### src/rtl/mips_mc_control.sv
// Multi-cycle MIPS control FSM with a memory-ready handshake and a stall watchdog.
// Defining PERF_CNT_EN adds the cycle_cnt/retire_cnt performance counters.
module mips_mc_control #(
  parameter int WAIT_MAX = 15
`ifdef PERF_CNT_EN
  , parameter int CNT_W = 32
`endif
) (
  input  logic       clk,
  input  logic       rst,
  input  logic [5:0] opcode,
  input  logic       mem_ready,
  output logic       PCWrite,
  output logic       PCWriteCond,
  output logic       IorD,
  output logic       MemRead,
  output logic       MemWrite,
  output logic       IRWrite,
  output logic       MemtoReg,
  output logic       RegDst,
  output logic       RegWrite,
  output logic       ALUSrcA,
  output logic [1:0] ALUSrcB,
  output logic [1:0] ALUOp,
  output logic [1:0] PCSource,
  output logic [3:0] state,
  output logic       instr_done,
  output logic       bus_err
`ifdef PERF_CNT_EN
  ,
  output logic [CNT_W-1:0] cycle_cnt,
  output logic [CNT_W-1:0] retire_cnt
`endif
);

  typedef enum logic [3:0] {
    FETCH  = 4'd0,  DECODE = 4'd1,  MEMADR = 4'd2,  MEMRD  = 4'd3,
    MEMWB  = 4'd4,  MEMWR  = 4'd5,  EXEC   = 4'd6,  ALUWB  = 4'd7,
    BRANCH = 4'd8,  JUMP   = 4'd9,  ADDIEX = 4'd10, ADDIWB = 4'd11,
    ERR    = 4'd15
  } state_e;

  localparam logic [5:0] OP_RTYPE = 6'b000000;
  localparam logic [5:0] OP_LW    = 6'b100011;
  localparam logic [5:0] OP_SW    = 6'b101011;
  localparam logic [5:0] OP_BEQ   = 6'b000100;
  localparam logic [5:0] OP_J     = 6'b000010;
  localparam logic [5:0] OP_ADDI  = 6'b001000;

  localparam int WW = (WAIT_MAX < 2) ? 1 : $clog2(WAIT_MAX + 1);

  state_e        state_q, state_d;
  logic [WW-1:0] wait_q, wait_d;
  logic          inMem, wdTrip;

  always_ff @(posedge clk) begin
    if (rst) begin
      state_q <= FETCH;
      wait_q  <= '0;
    end else begin
      state_q <= state_d;
      wait_q  <= wait_d;
    end
  end

  // Watchdog fires on the WAIT_MAX-th consecutive not-ready cycle; a ready on that cycle still wins.
  always_comb begin
    inMem  = (state_q == FETCH) || (state_q == MEMRD) || (state_q == MEMWR);
    wdTrip = (WAIT_MAX != 0) && inMem && !mem_ready && (wait_q == WW'(WAIT_MAX - 1));
    state_d = state_q;
    case (state_q)
      FETCH:  state_d = mem_ready ? DECODE : (wdTrip ? ERR : FETCH);
      DECODE: begin
        case (opcode)
          OP_RTYPE:      state_d = EXEC;
          OP_LW, OP_SW:  state_d = MEMADR;
          OP_BEQ:        state_d = BRANCH;
          OP_J:          state_d = JUMP;
          OP_ADDI:       state_d = ADDIEX;
          default:       state_d = ERR;
        endcase
      end
      MEMADR: state_d = (opcode == OP_SW) ? MEMWR : MEMRD;
      MEMRD:  state_d = mem_ready ? MEMWB : (wdTrip ? ERR : MEMRD);
      MEMWR:  state_d = mem_ready ? FETCH : (wdTrip ? ERR : MEMWR);
      EXEC:   state_d = ALUWB;
      ADDIEX: state_d = ADDIWB;
      MEMWB, ALUWB, ADDIWB, BRANCH, JUMP: state_d = FETCH;
      ERR:    state_d = ERR;
      default: state_d = ERR;
    endcase
    wait_d = (!inMem || mem_ready || (state_d != state_q)) ? '0 : wait_q + WW'(1);
  end

  always_comb begin
    PCWrite     = 1'b0;
    PCWriteCond = 1'b0;
    IorD        = 1'b0;
    MemRead     = 1'b0;
    MemWrite    = 1'b0;
    IRWrite     = 1'b0;
    MemtoReg    = 1'b0;
    RegDst      = 1'b0;
    RegWrite    = 1'b0;
    ALUSrcA     = 1'b0;
    ALUSrcB     = 2'b00;
    ALUOp       = 2'b00;
    PCSource    = 2'b00;
    instr_done  = 1'b0;
    case (state_q)
      FETCH: begin
        MemRead = 1'b1;
        ALUSrcB = 2'b01;
        IRWrite = mem_ready;
        PCWrite = mem_ready;
      end
      DECODE: ALUSrcB = 2'b11;
      MEMADR, ADDIEX: begin
        ALUSrcA = 1'b1;
        ALUSrcB = 2'b10;
      end
      MEMRD: begin
        IorD    = 1'b1;
        MemRead = 1'b1;
      end
      MEMWR: begin
        IorD       = 1'b1;
        MemWrite   = 1'b1;
        instr_done = mem_ready;
      end
      MEMWB: begin
        RegWrite   = 1'b1;
        MemtoReg   = 1'b1;
        instr_done = 1'b1;
      end
      EXEC: begin
        ALUSrcA = 1'b1;
        ALUOp   = 2'b10;
      end
      ALUWB: begin
        RegWrite   = 1'b1;
        RegDst     = 1'b1;
        instr_done = 1'b1;
      end
      ADDIWB: begin
        RegWrite   = 1'b1;
        instr_done = 1'b1;
      end
      BRANCH: begin
        ALUSrcA     = 1'b1;
        ALUOp       = 2'b01;
        PCWriteCond = 1'b1;
        PCSource    = 2'b01;
        instr_done  = 1'b1;
      end
      JUMP: begin
        PCWrite    = 1'b1;
        PCSource   = 2'b10;
        instr_done = 1'b1;
      end
      default: ;
    endcase
    // Reset abandons the instruction in flight, so no write strobe may leak out.
    if (rst) begin
      PCWrite     = 1'b0;
      PCWriteCond = 1'b0;
      MemRead     = 1'b0;
      MemWrite    = 1'b0;
      IRWrite     = 1'b0;
      RegWrite    = 1'b0;
      instr_done  = 1'b0;
    end
  end

  assign state   = state_q;
  assign bus_err = (state_q == ERR);

`ifdef PERF_CNT_EN
  logic [CNT_W-1:0] cycCnt_q, retCnt_q;

  always_ff @(posedge clk) begin
    if (rst) begin
      cycCnt_q <= '0;
      retCnt_q <= '0;
    end else if (state_q != ERR) begin
      cycCnt_q <= cycCnt_q + CNT_W'(1);
      if (instr_done) retCnt_q <= retCnt_q + CNT_W'(1);
    end
  end

  assign cycle_cnt  = cycCnt_q;
  assign retire_cnt = retCnt_q;
`endif

endmodule

### config.mk
export PLATFORM = ihp-sg13g2
export DESIGN_NAME = mips_mc_control
export DESIGN_NICKNAME = d
export VERILOG_FILES = /design/src/rtl/mips_mc_control.sv
export SDC_FILE = /design/constraint.sdc
export NUM_CORES = 1
export LEC_CHECK = 0
export ABC_CLOCK_PERIOD_IN_PS = 1370
export BUFFER_PORTS_ARGS = -buffer_cell sg13g2_buf_2
export CORE_AREA = 24 24 87 90
export CTS_CLUSTER_DIAMETER = 100
export DETAILED_ROUTE_END_ITERATION = 8
export DIE_AREA = 0 0 111 114
export MAX_ROUTING_LAYER = Metal4
export PLACE_DENSITY = 0.62
export SKIP_CTS_REPAIR_TIMING = 1
export SYNTH_ARGS = -nofsm -noshare
export SYNTH_HDL_FRONTEND = slang
export SYNTH_SLANG_ARGS = --single-unit
### constraint.sdc
create_clock -name clk -period 1.37 [get_ports clk]
set_clock_uncertainty 0.2 [all_clocks]
set_input_delay 0.137 -clock clk [delete_from_list [all_inputs] [get_ports clk]]
set_output_delay 0.137 -clock clk [all_outputs]
set_load 0.01 [all_outputs]
==> results.md, run 1 <==
* Status: finished, final reports clean
* Register area at 397 sq um
* Largest family of logic cells by synthesized area: simple AND/OR/NAND/NOR gates
* Max-slew violations at 0
* Routability Congestion at 0.688
* Max cap viols at 0
* Period utilization at 0.951
* FP Rows at 16
* Initial antenna violation count at 0
* Core area at 3800 sq um
* Startpoint Class: flop
* Final setup fails at 0
* CTS tree: done
* Sequential share of power at 0.311
* Area growth from synthesis to layout at 35.9%
* Hold Crit Class: reg -> reg
* Worst path max stage delay at 0.23 ns
* Total number of yosys warnings at 1
* Sw power at 0.605 mW
* Number of global-route vias before repair at 1062
* LEAKAGE at 118 nW
* Crit path kind: reg -> reg
* Clock Path Buffers at 2
* Post-synth cell types at 29
* Htree depth at 1
* Max-fanout violation count at 0
* N_taps at 0
* Xor/xnor share of the synthesized area at 0.0667
* Hold Startpoint: wait_q[0]
* Die Y at 114 microns
* Share of cells above drive strength 1 at 0.288
* Total Die Area at 12700 sq um
* Total wire length at 4180 microns
* Port bufs at 30
* DR WL/cell at 22.7 microns
* Post-synth top area share at 0.257
* Pin count of the biggest net entering global routing at 9
* Root buffer cell: buf_2
* Worst Hold End: wait_q[0]
* FF+latch count, synth at 8
* CTS Buf Count at 3
* Reg-to-Reg End: wait_q[0]
* Initial core utilization at 0.400
* Minimum period implied by the final worst setup slack at 1.30 ns
* Worst-Margin Slew at 0.196 ns
* DRC at 0
* Synth Instances at 125
* Hpwl dp at 3600 microns
* Final Util at 0.544
* DR pass1 iterations at 4
* First-pass GRT wire length at 6630 microns
* Reg-to-reg slack, setup at 0.07 ns
* Synth area leader: dfrbpq_1
* Internal power at 0.894 mW
* Via count at 1059
* Peak Freq at 768 MHz
* Comb pwr share at 0.630
* Cell chain of the critical path: nor2_1 -> nand4_1 -> a21o_1 -> a221oi_1 -> buf_2 -> nor2b_1
* ANT nets after route at 0
* Max-Slew Margin vs Limit at 0.922
* Arr. time, crit path at 1.13 ns
* Top_reg_cell synth: dfrbpq_1
* Vias per cell at 5.76
* Multi-input logic area at 1050 sq um
* Sw Ratio at 0.404
* Simple-gate share of the synthesized area at 0.427
* Metal2 Use GR at 0.123
* Clock sinks at 8
* Hold path depth at 1
* PwrDens at 725 nW/um^2
* IO Count at 31
* Grt Metal4 use at 0
* Dominant cells by area after synthesis: dfrbpq_1, a21oi_1, nor2_1
* Busiest grt layer: Metal2
* Final Non-Filler Cells at 184
* Slowest-stage cell, CP: dfrbpq_2
* Crit Path Max Fanout at 8
* Placed cell count at 179
* Worst-case reg-to-reg path depth at 6
* Overflow after GRT at 0
* Clock Power Share at 0.059
* Final Hold Vio Count at 0
* Reg2Reg Launch Point: state[0]
* RSZ-0062 raised after global routing: true
* VDD IR-drop max at 5.40 mV
* DRT iter0 DRCs at 62
* Worst path required time at 1.20 ns
* Register area share after synthesis at 0.257
* CTS clk-pin slew, worst paths at 0.05 ns
* Netlist Area Pre-Place at 1520 sq um
* Nets at 195
* CP Capture Type: flop
* Mux contribution to synthesized area at 0
* N_diodes at 0
* Global-route track usage on Metal3 at 0.0710
* Die span in x at 111 microns
* GRT Total Usage at 0.0652
* Fillcell total at 235
* Fraction of the mapped netlist area in compound gates at 0.173
* Clock latency at the later pin of the worst-skew pair at 0.15 ns
* Mean post-synth cell area at 12.2 sq um
-- flip-flops by register name, indices dropped and copies added, names as in the netlist --
register  cells
wait_q        4
state         4
-- cell type report --
type,count,area share
timing repair buffer,55,0.242
inverter,7,0.0193
tie,8,0.0281
sequential,8,0.192
multi-input combinational,103,0.505
clock buffer,3,0.0132
-- through the flow --
stage / hold WS (ns) / setup slack, ns / power (mW) / instance area [sq um] / TNS (ns)
after floorplan: 0.0738 / 0.0660 / 0.971 / 1570 / 0
after global placement: 0.0882 / 0.0392 / 1.31 / 1940 / 0
after detailed placement: 0.0950 / 0.00317 / 1.33 / 1940 / 0
after CTS: -0.0670 / -0.0894 / 1.42 / 1970 / -0.187
after global routing: 0.126 / -0.0113 / 1.62 / 2070 / -0.0170
final: 0.126 / 0.0672 / 1.50 / 2070 / 0
-- worst max-delay path by stage --
stage	start	to	slack, ns	depth (start not counted)
finish	state[0]	wait_q[0]	0.07	6
global route	state[3]	instr_done	-0.01	7
floorplan	state[1]	wait_q[0]	0.07	5
detailed placement	opcode[5]	wait_q[0]	0.003	7
global placement	state[0]	wait_q[0]	0.04	5
CTS	state[0]	RegWrite	-0.09	6
-- worst max-delay path, delay by kind of cell, from the launching register on --
kind	cells	cell delay [ns]
compound gates	2	0.26
buf+inv	1	0.12
flops	1	0.23
simple gates	3	0.37
-- synthesized netlist by cell type, types with 2 or more instances --
cell type	n
a221oi_1	4
a21oi_1	13
xnor2_1	6
buf_1	2
nand2b_2	2
nand3_1	3
nor2b_1	7
dfrbpq_1	8
or4_1	3
and2_1	6
o21ai_1	7
buf_2	2
nor3_1	6
or2_1	5
nand2b_1	5
nor2_1	12
nand2_1	10
inv_1	7
nand4_1	3
nor4_1	5
-- routing by layer --
metal	part of all wire	up-vias	routed length, microns
Metal3	0.45	31	1860
Metal5	0	-	0
Metal4	0.026	0	108
Metal2	0.53	474	2200
Metal1	-	554	-
-- logic make-up after synthesis --
family                    count (synthesis)
and+or+nand+nor                          70
AOI/OAI and AO/OA                        26
buffers and inverters                    13
DFF                                       8
xor gates and xnor gates                  7
other                                     1
-- power groups by stage --
| stage | sequential (mW) | combinational (mW) | clock (mW) |
|---|---|---|---|
| global route | 0.474 | 1.05 | 0.101 |
| CTS | 0.451 | 0.874 | 0.0915 |
| floorplan | 0.452 | 0.519 | 0 |
| global placement | 0.453 | 0.861 | 0 |
| detailed placement | 0.457 | 0.870 | 0 |
| finish | 0.466 | 0.945 | 0.0883 |
-- placed cells by master, fill, tap and decap left out, types with 7 or more instances in the layout --
master and instances:
a21oi_1 13, buf_1 17, buf_2 37, nand2_1 8, nor2_1 12, o21ai_1 7
tiehi 8
(Power assumes the default switching activity.)
==> run 2: changes to the inputs <==
--- a/config.mk
+++ b/config.mk
@@ -8,6 +8,7 @@
 export ABC_CLOCK_PERIOD_IN_PS = 1370
 export BUFFER_PORTS_ARGS = -buffer_cell sg13g2_buf_2
 export CORE_AREA = 24 24 87 90
+export CTS_BUF_LIST = sg13g2_buf_4
 export CTS_CLUSTER_DIAMETER = 100
 export DETAILED_ROUTE_END_ITERATION = 8
 export DIE_AREA = 0 0 111 114
==> results.md, run 2 (synthesis gave the netlist of run 1 again) <==
* Commonest non-fill, non-tap cell in the layout: buf_2
* Clock Power Share at 0.082 (+0.023)
* Number of global-route vias before repair at 1062 (unchanged)
* Total Die Area at 12700 sq um (unchanged)
* Hpwl dp at 3600 microns (unchanged)
* Routability Congestion at 0.688 (unchanged)
* Via count at 1072 (+1.2%)
* Comb pwr share at 0.620 (-0.010)
* Reg2Reg Launch Point: state[3]
* First-pass GRT wire length at 6630 microns (unchanged)
* DRT iter0 DRCs at 82 (+32%)
* Worst Hold End: state[2]
* FP Rows at 16 (unchanged)
* Total wire length at 4200 microns (+0.50%)
* DP Area at 1940 sq um (unchanged)
* Setup tns final at 0 ns (unchanged)
* Reg-to-Reg End: wait_q[0]
* CTS clk-pin slew, worst paths at 0.03 ns (-0.02 ns)
* Final Hold Vio Count at 0 (unchanged)
* LEAKAGE at 115 nW (-2.6%)
* Die span in x at 111 microns (unchanged)
* Clock Path Buffers at 2 (unchanged)
* VDD IR-drop max at 6.62 mV (+23%)
* Fillcell total at 234 (-0.43%)
* Max cap viols at 0 (unchanged)
* Max-slew violations at 0 (unchanged)
* CTS Buf Count at 3 (unchanged)
* Sequential share of power at 0.299 (-0.012)
* CP Launch Point: state[3]
* Nets at 200 (+2.6%)
* Vias per cell at 5.67 (-1.5%)
* Root buffer cell: buf_4
* Hold path depth at 4 (+3)
* Internal power at 0.939 mW (+5.0%)
* Worst-case reg-to-reg path depth at 6 (unchanged)
* Crit path kind: reg -> out
* Max-fanout violation count at 0 (unchanged)
* N_taps at 0 (unchanged)
* Worst-Margin Slew at 0.196 ns (+0.0000145 ns)
* Initial antenna violation count at 0 (unchanged)
* N_diodes at 0 (unchanged)
* Reg-to-reg slack, setup at 0.07 ns (about the same)
* Status: finished, final reports clean
* Arr. time, crit path at 0.98 ns (-0.15 ns)
* GRT Total Usage at 0.0652 (unchanged)
* Pin count of the biggest net entering global routing at 9 (unchanged)
* Total power at 1.55 mW (+3.5%)
* Cell area after layout at 2120 sq um (+2.3%)
* DRC at 0 (unchanged)
* Htree depth at 1 (unchanged)
* Period utilization at 0.959 (+0.00780)
* PwrDens at 733 nW/um^2 (+1.2%)
* Sw power at 0.612 mW (+1.1%)
* DR WL/cell at 22.2 microns (-2.2%)
* Die Y at 114 microns (unchanged)
* Port bufs at 30 (unchanged)
* Final setup fails at 0 (unchanged)
* Minimum period implied by the final worst setup slack at 1.31 ns (+0.0107 ns)
* CP Capture Type: primary output
* Overflow after GRT at 0 (unchanged)
* DR pass1 iterations at 4 (unchanged)
* Clock sinks at 8 (unchanged)
* Share of cells above drive strength 1 at 0.280 (-0.00762)
* Max-Slew Margin vs Limit at 0.922 (about the same)
* Hold Crit Class: in -> reg
* Peak Freq at 761 MHz (-0.81%)
* Sw Ratio at 0.394 (-0.00916)
* Startpoint Class: flop
* Initial core utilization at 0.400 (unchanged)
* Area growth from synthesis to layout at 39.0%
* Core area at 3800 sq um (unchanged)
* ANT nets after route at 0 (unchanged)
* Commonest non-fill, non-tap cells in the layout: buf_2, buf_1, a21oi_1
* Clock latency at the later pin of the worst-skew pair at 0.16 ns (about the same)
* Crit Path Max Fanout at 6 (-2)
* Worst path required time at 1.03 ns (-0.17 ns)
* IO Count at 31 (unchanged)
* Hold Startpoint: mem_ready
* CTS tree: done
## run 2: cell count changes in the layout (fill, tap and decap cells not counted), sizes merged
cell / delta
buf: +5
## run 2: metal layers
layer,vias to the layer above,track usage,wire length [microns]
Metal3,34,0.0710,1860
Metal5,-,-,0
Metal1,566,-,-
Metal4,0,0,154
Metal2,472,0.123,2180
## run 2: how the worst max path moves through the flow
stage                end  slack [ns]  cells past startpoint
4_1_cts         RegWrite        -0.1                      6
3_5_place_dp   wait_q[0]       0.003                      7
2_1_floorplan  wait_q[0]        0.07                      5
5_1_grt         RegWrite      -0.008                      6
3_3_place_gp   wait_q[0]        0.04                      5
6_report         PCWrite        0.06                      6
## run 2: area by class of cell
cell class                 instances  area [sq um]  share of cell area
sequential                         8           397               0.188
timing repair buffer              60           532               0.251
multi-input combinational        103          1050               0.494
tie                                8          58.1              0.0274
clock buffer                       3          43.5              0.0206
inverter                           7          39.9              0.0189
## run 2: per-stage QoR
| stage | utilization | setup slack (ns) | std cells | hold slack [ns] |
|---|---|---|---|---|
| 3_3_place_gp | 0.511 | 0.0392 | 179 | 0.0882 |
| 2_1_floorplan | - | 0.0660 | 132 | 0.0738 |
| 5_1_grt | 0.556 | -0.00774 | 189 | 0.122 |
| 3_5_place_dp | 0.511 | 0.00317 | 179 | 0.0950 |
| 6_report | 0.556 | 0.0565 | 189 | 0.112 |
| 4_1_cts | 0.522 | -0.0977 | 182 | -0.0758 |
## run 2: worst max-delay path, stage by stage, from the launching register on
cell      delay [ns]
dfrbpq_2        0.22
buf_1           0.09
buf_2           0.10
nor3_1          0.11
a21oi_1         0.06
nor4_1          0.12
buf_2           0.13
## run 2: power by group through the flow
stage | registers [mW] | clock network [mW] | logic, mW
floorplan | 0.452 | 0 | 0.519
global placement | 0.453 | 0 | 0.861
detailed placement | 0.457 | 0 | 0.870
CTS | 0.453 | 0.131 | 0.874
global route | 0.472 | 0.141 | 1.07
finish | 0.463 | 0.127 | 0.961
==> run 3: changes to the inputs <==
--- a/config.mk
+++ b/config.mk
@@ -6,7 +6,7 @@
 export NUM_CORES = 1
 export LEC_CHECK = 0
 export ABC_CLOCK_PERIOD_IN_PS = 1370
-export BUFFER_PORTS_ARGS = -buffer_cell sg13g2_buf_2
+export BUFFER_PORTS_ARGS = -buffer_cell sg13g2_buf_1
 export CORE_AREA = 24 24 87 90
 export CTS_BUF_LIST = sg13g2_buf_4
 export CTS_CLUSTER_DIAMETER = 100
==> results.md, run 3 (synthesis gave the netlist of run 1 again) <==
* Max-fanout violation count at 0 (unchanged)
* Crit Path Max Fanout at 6 (unchanged)
* DR pass1 iterations at 4 (unchanged)
* Worst path required time at 1.03 ns (about the same)
* CTS clk-pin slew, worst paths at 0.03 ns (about the same)
* Htree depth at 1 (unchanged)
* Comb pwr share at 0.618 (-0.002)
* Clock latency at the later pin of the worst-skew pair at 0.16 ns (about the same)
* DP Area at 1930 sq um (-0.84%)
* Final Hold Vio Count at 0 (unchanged)
* Hpwl dp at 3470 microns (-3.6%)
* CTS Buf Count at 3 (unchanged)
* Commonest non-fill, non-tap cells in the layout: buf_1, nor2_1, a21oi_1
* Max Used Layer: Metal4
* Initial antenna violation count at 0 (unchanged)
* GRT Total Usage at 0.0610 (-0.00425)
* Metal4 WL at 213 microns (+38%)
* Fillcell total at 249 (+6.4%)
* Share of cells above drive strength 1 at 0.155 (-0.125)
* Sw power at 0.615 mW (+0.48%)
* Peak Freq at 755 MHz (-0.84%)
* CP Capture Type: primary output
* IO Count at 31 (unchanged)
* Setup tns final at 0 ns (unchanged)
* Most Frequent Cell on Critical Path: buf_2
* Period utilization at 0.967 (+0.00811)
* Metal3 wire len at 1900 microns (+1.9%)
* N_diodes at 0 (unchanged)
* Startpoint Class: flop
* Port bufs at 30 (unchanged)
* Pin count of the biggest net entering global routing at 9 (unchanged)
* RSZ-0062 raised after global routing: true
* Number of global-route vias before repair at 1008 (-5.1%)
* Die Y at 114 microns (unchanged)
* Cell family with most CP delay: buffers and inverters
* N_taps at 0 (unchanged)
* Sw Ratio at 0.398 (+0.00403)
* Clock Path Buffers at 2 (unchanged)
* Final setup fails at 0 (unchanged)
* Total Die Area at 12700 sq um (unchanged)
* Worst-Margin Slew at 0.192 ns (-0.00344 ns)
* Metal2 wire length at 2020 microns (-7.4%)
* Sequential share of power at 0.300 (about the same)
* FP Rows at 16 (unchanged)
* Arr. time, crit path at 0.99 ns (about the same)
* Area growth from synthesis to layout at 36.1%
* DRC at 0 (unchanged)
* Hold path depth at 3 (-1)
* Max-Slew Margin vs Limit at 0.923 (+0.00137)
* Overflow after GRT at 0 (unchanged)
* Hold Crit Class: in -> reg
* Cell chain of the critical path: buf_2 -> buf_8 -> nand2b_1 -> buf_2 -> nand3_1 -> a21oi_1 -> buf_2
* Clock Power Share at 0.082 (about the same)
* Routability Congestion at 0.692 (+0.63%)
* CTS tree: done
* Root buffer cell: buf_4
* LEAKAGE at 113 nW (-2.0%)
* Clock sinks at 8 (unchanged)
* Cell area after layout at 2070 sq um (-2.1%)
* Max-slew violations at 0 (unchanged)
* Minimum period implied by the final worst setup slack at 1.32 ns (+0.0111 ns)
* Crit path kind: reg -> out
* Vias per cell at 5.76 (+1.5%)
* VDD IR-drop max at 4.01 mV (-39%)
* Via count at 1077 (+0.47%)
* WP buf/inv at 4 (+1)
* Total wire length at 4130 microns (-1.6%)
* Max cap viols at 0 (unchanged)
* PwrDens at 745 nW/um^2 (+1.6%)
* Internal power at 0.928 mW (-1.2%)
* Commonest non-fill, non-tap cell in the layout: buf_1
* ANT nets after route at 0 (unchanged)
* Worst path max stage delay at 0.20 ns (-0.02 ns)
* DRT iter0 DRCs at 102 (+24%)
* Core area at 3800 sq um (unchanged)
* Status: finished, final reports clean
* First-pass GRT wire length at 6180 microns (-6.7%)
* WP depth at 7 (+1)
* Die span in x at 111 microns (unchanged)
* Worst-case reg-to-reg path depth at 6 (unchanged)
* Initial core utilization at 0.400 (unchanged)
* Slowest-stage cell, CP: dfrbpq_2
* Nets at 198 (-1.0%)
* DR WL/cell at 22.1 microns (-0.54%)
run 3: worst paths after layout:
kind | start | endpoint | slack (ns)
hold reg to reg | wait_q[0] | wait_q[0] | 0.11
setup / recovery | state[0] | instr_done | 0.05
setup reg to reg | state[1] | wait_q[0] | 0.07
hold / removal | rst | state[3] | 0.10
run 3: power by group through the flow:
stage | combinational [mW] | sequential (mW) | clock (mW)
floorplan | 0.519 | 0.452 | 0
global placement | 0.854 | 0.450 | 0
detailed placement | 0.859 | 0.455 | 0
CTS | 0.862 | 0.452 | 0.131
global route | 1.05 | 0.470 | 0.144
finish | 0.954 | 0.462 | 0.126
run 3: layer usage:
layer	vias to the layer above	global-route usage
Metal1	562	-
Metal2	481	0.111
Metal3	34	0.0691
Metal4	0	0
Metal5	-	-
run 3: area by class of cell:
type / instances / area (sq um) / area share
multi-input cells: 103 / 1060 / 0.510
repair buffers: 58 / 477 / 0.230
flip-flops and latches: 8 / 399 / 0.193
tie cells: 8 / 58.1 / 0.0280
clock buffers: 3 / 43.5 / 0.0210
inverters: 7 / 38.1 / 0.0184
run 3: worst register-to-register path, delay by kind of cell, from the launching register on:
| kind | cells | stage delay [ns] |
|---|---|---|
| compound gates | 2 | 0.24 |
| buf+inv | 1 | 0.12 |
| flops | 1 | 0.22 |
| simple gates | 3 | 0.40 |
run 3: through the flow:
stage	worst slack, ns	util	hold WS (ns)	cells	total power, mW
2_1_floorplan	0.0660	-	0.0738	132	0.971
3_3_place_gp	0.0278	0.507	0.0947	181	1.30
3_5_place_dp	0.0214	0.507	0.0968	181	1.31
4_1_cts	-0.0719	0.518	0.0835	184	1.44
5_1_grt	-0.0179	0.545	0.129	187	1.67
6_report	0.0454	0.545	0.105	187	1.54
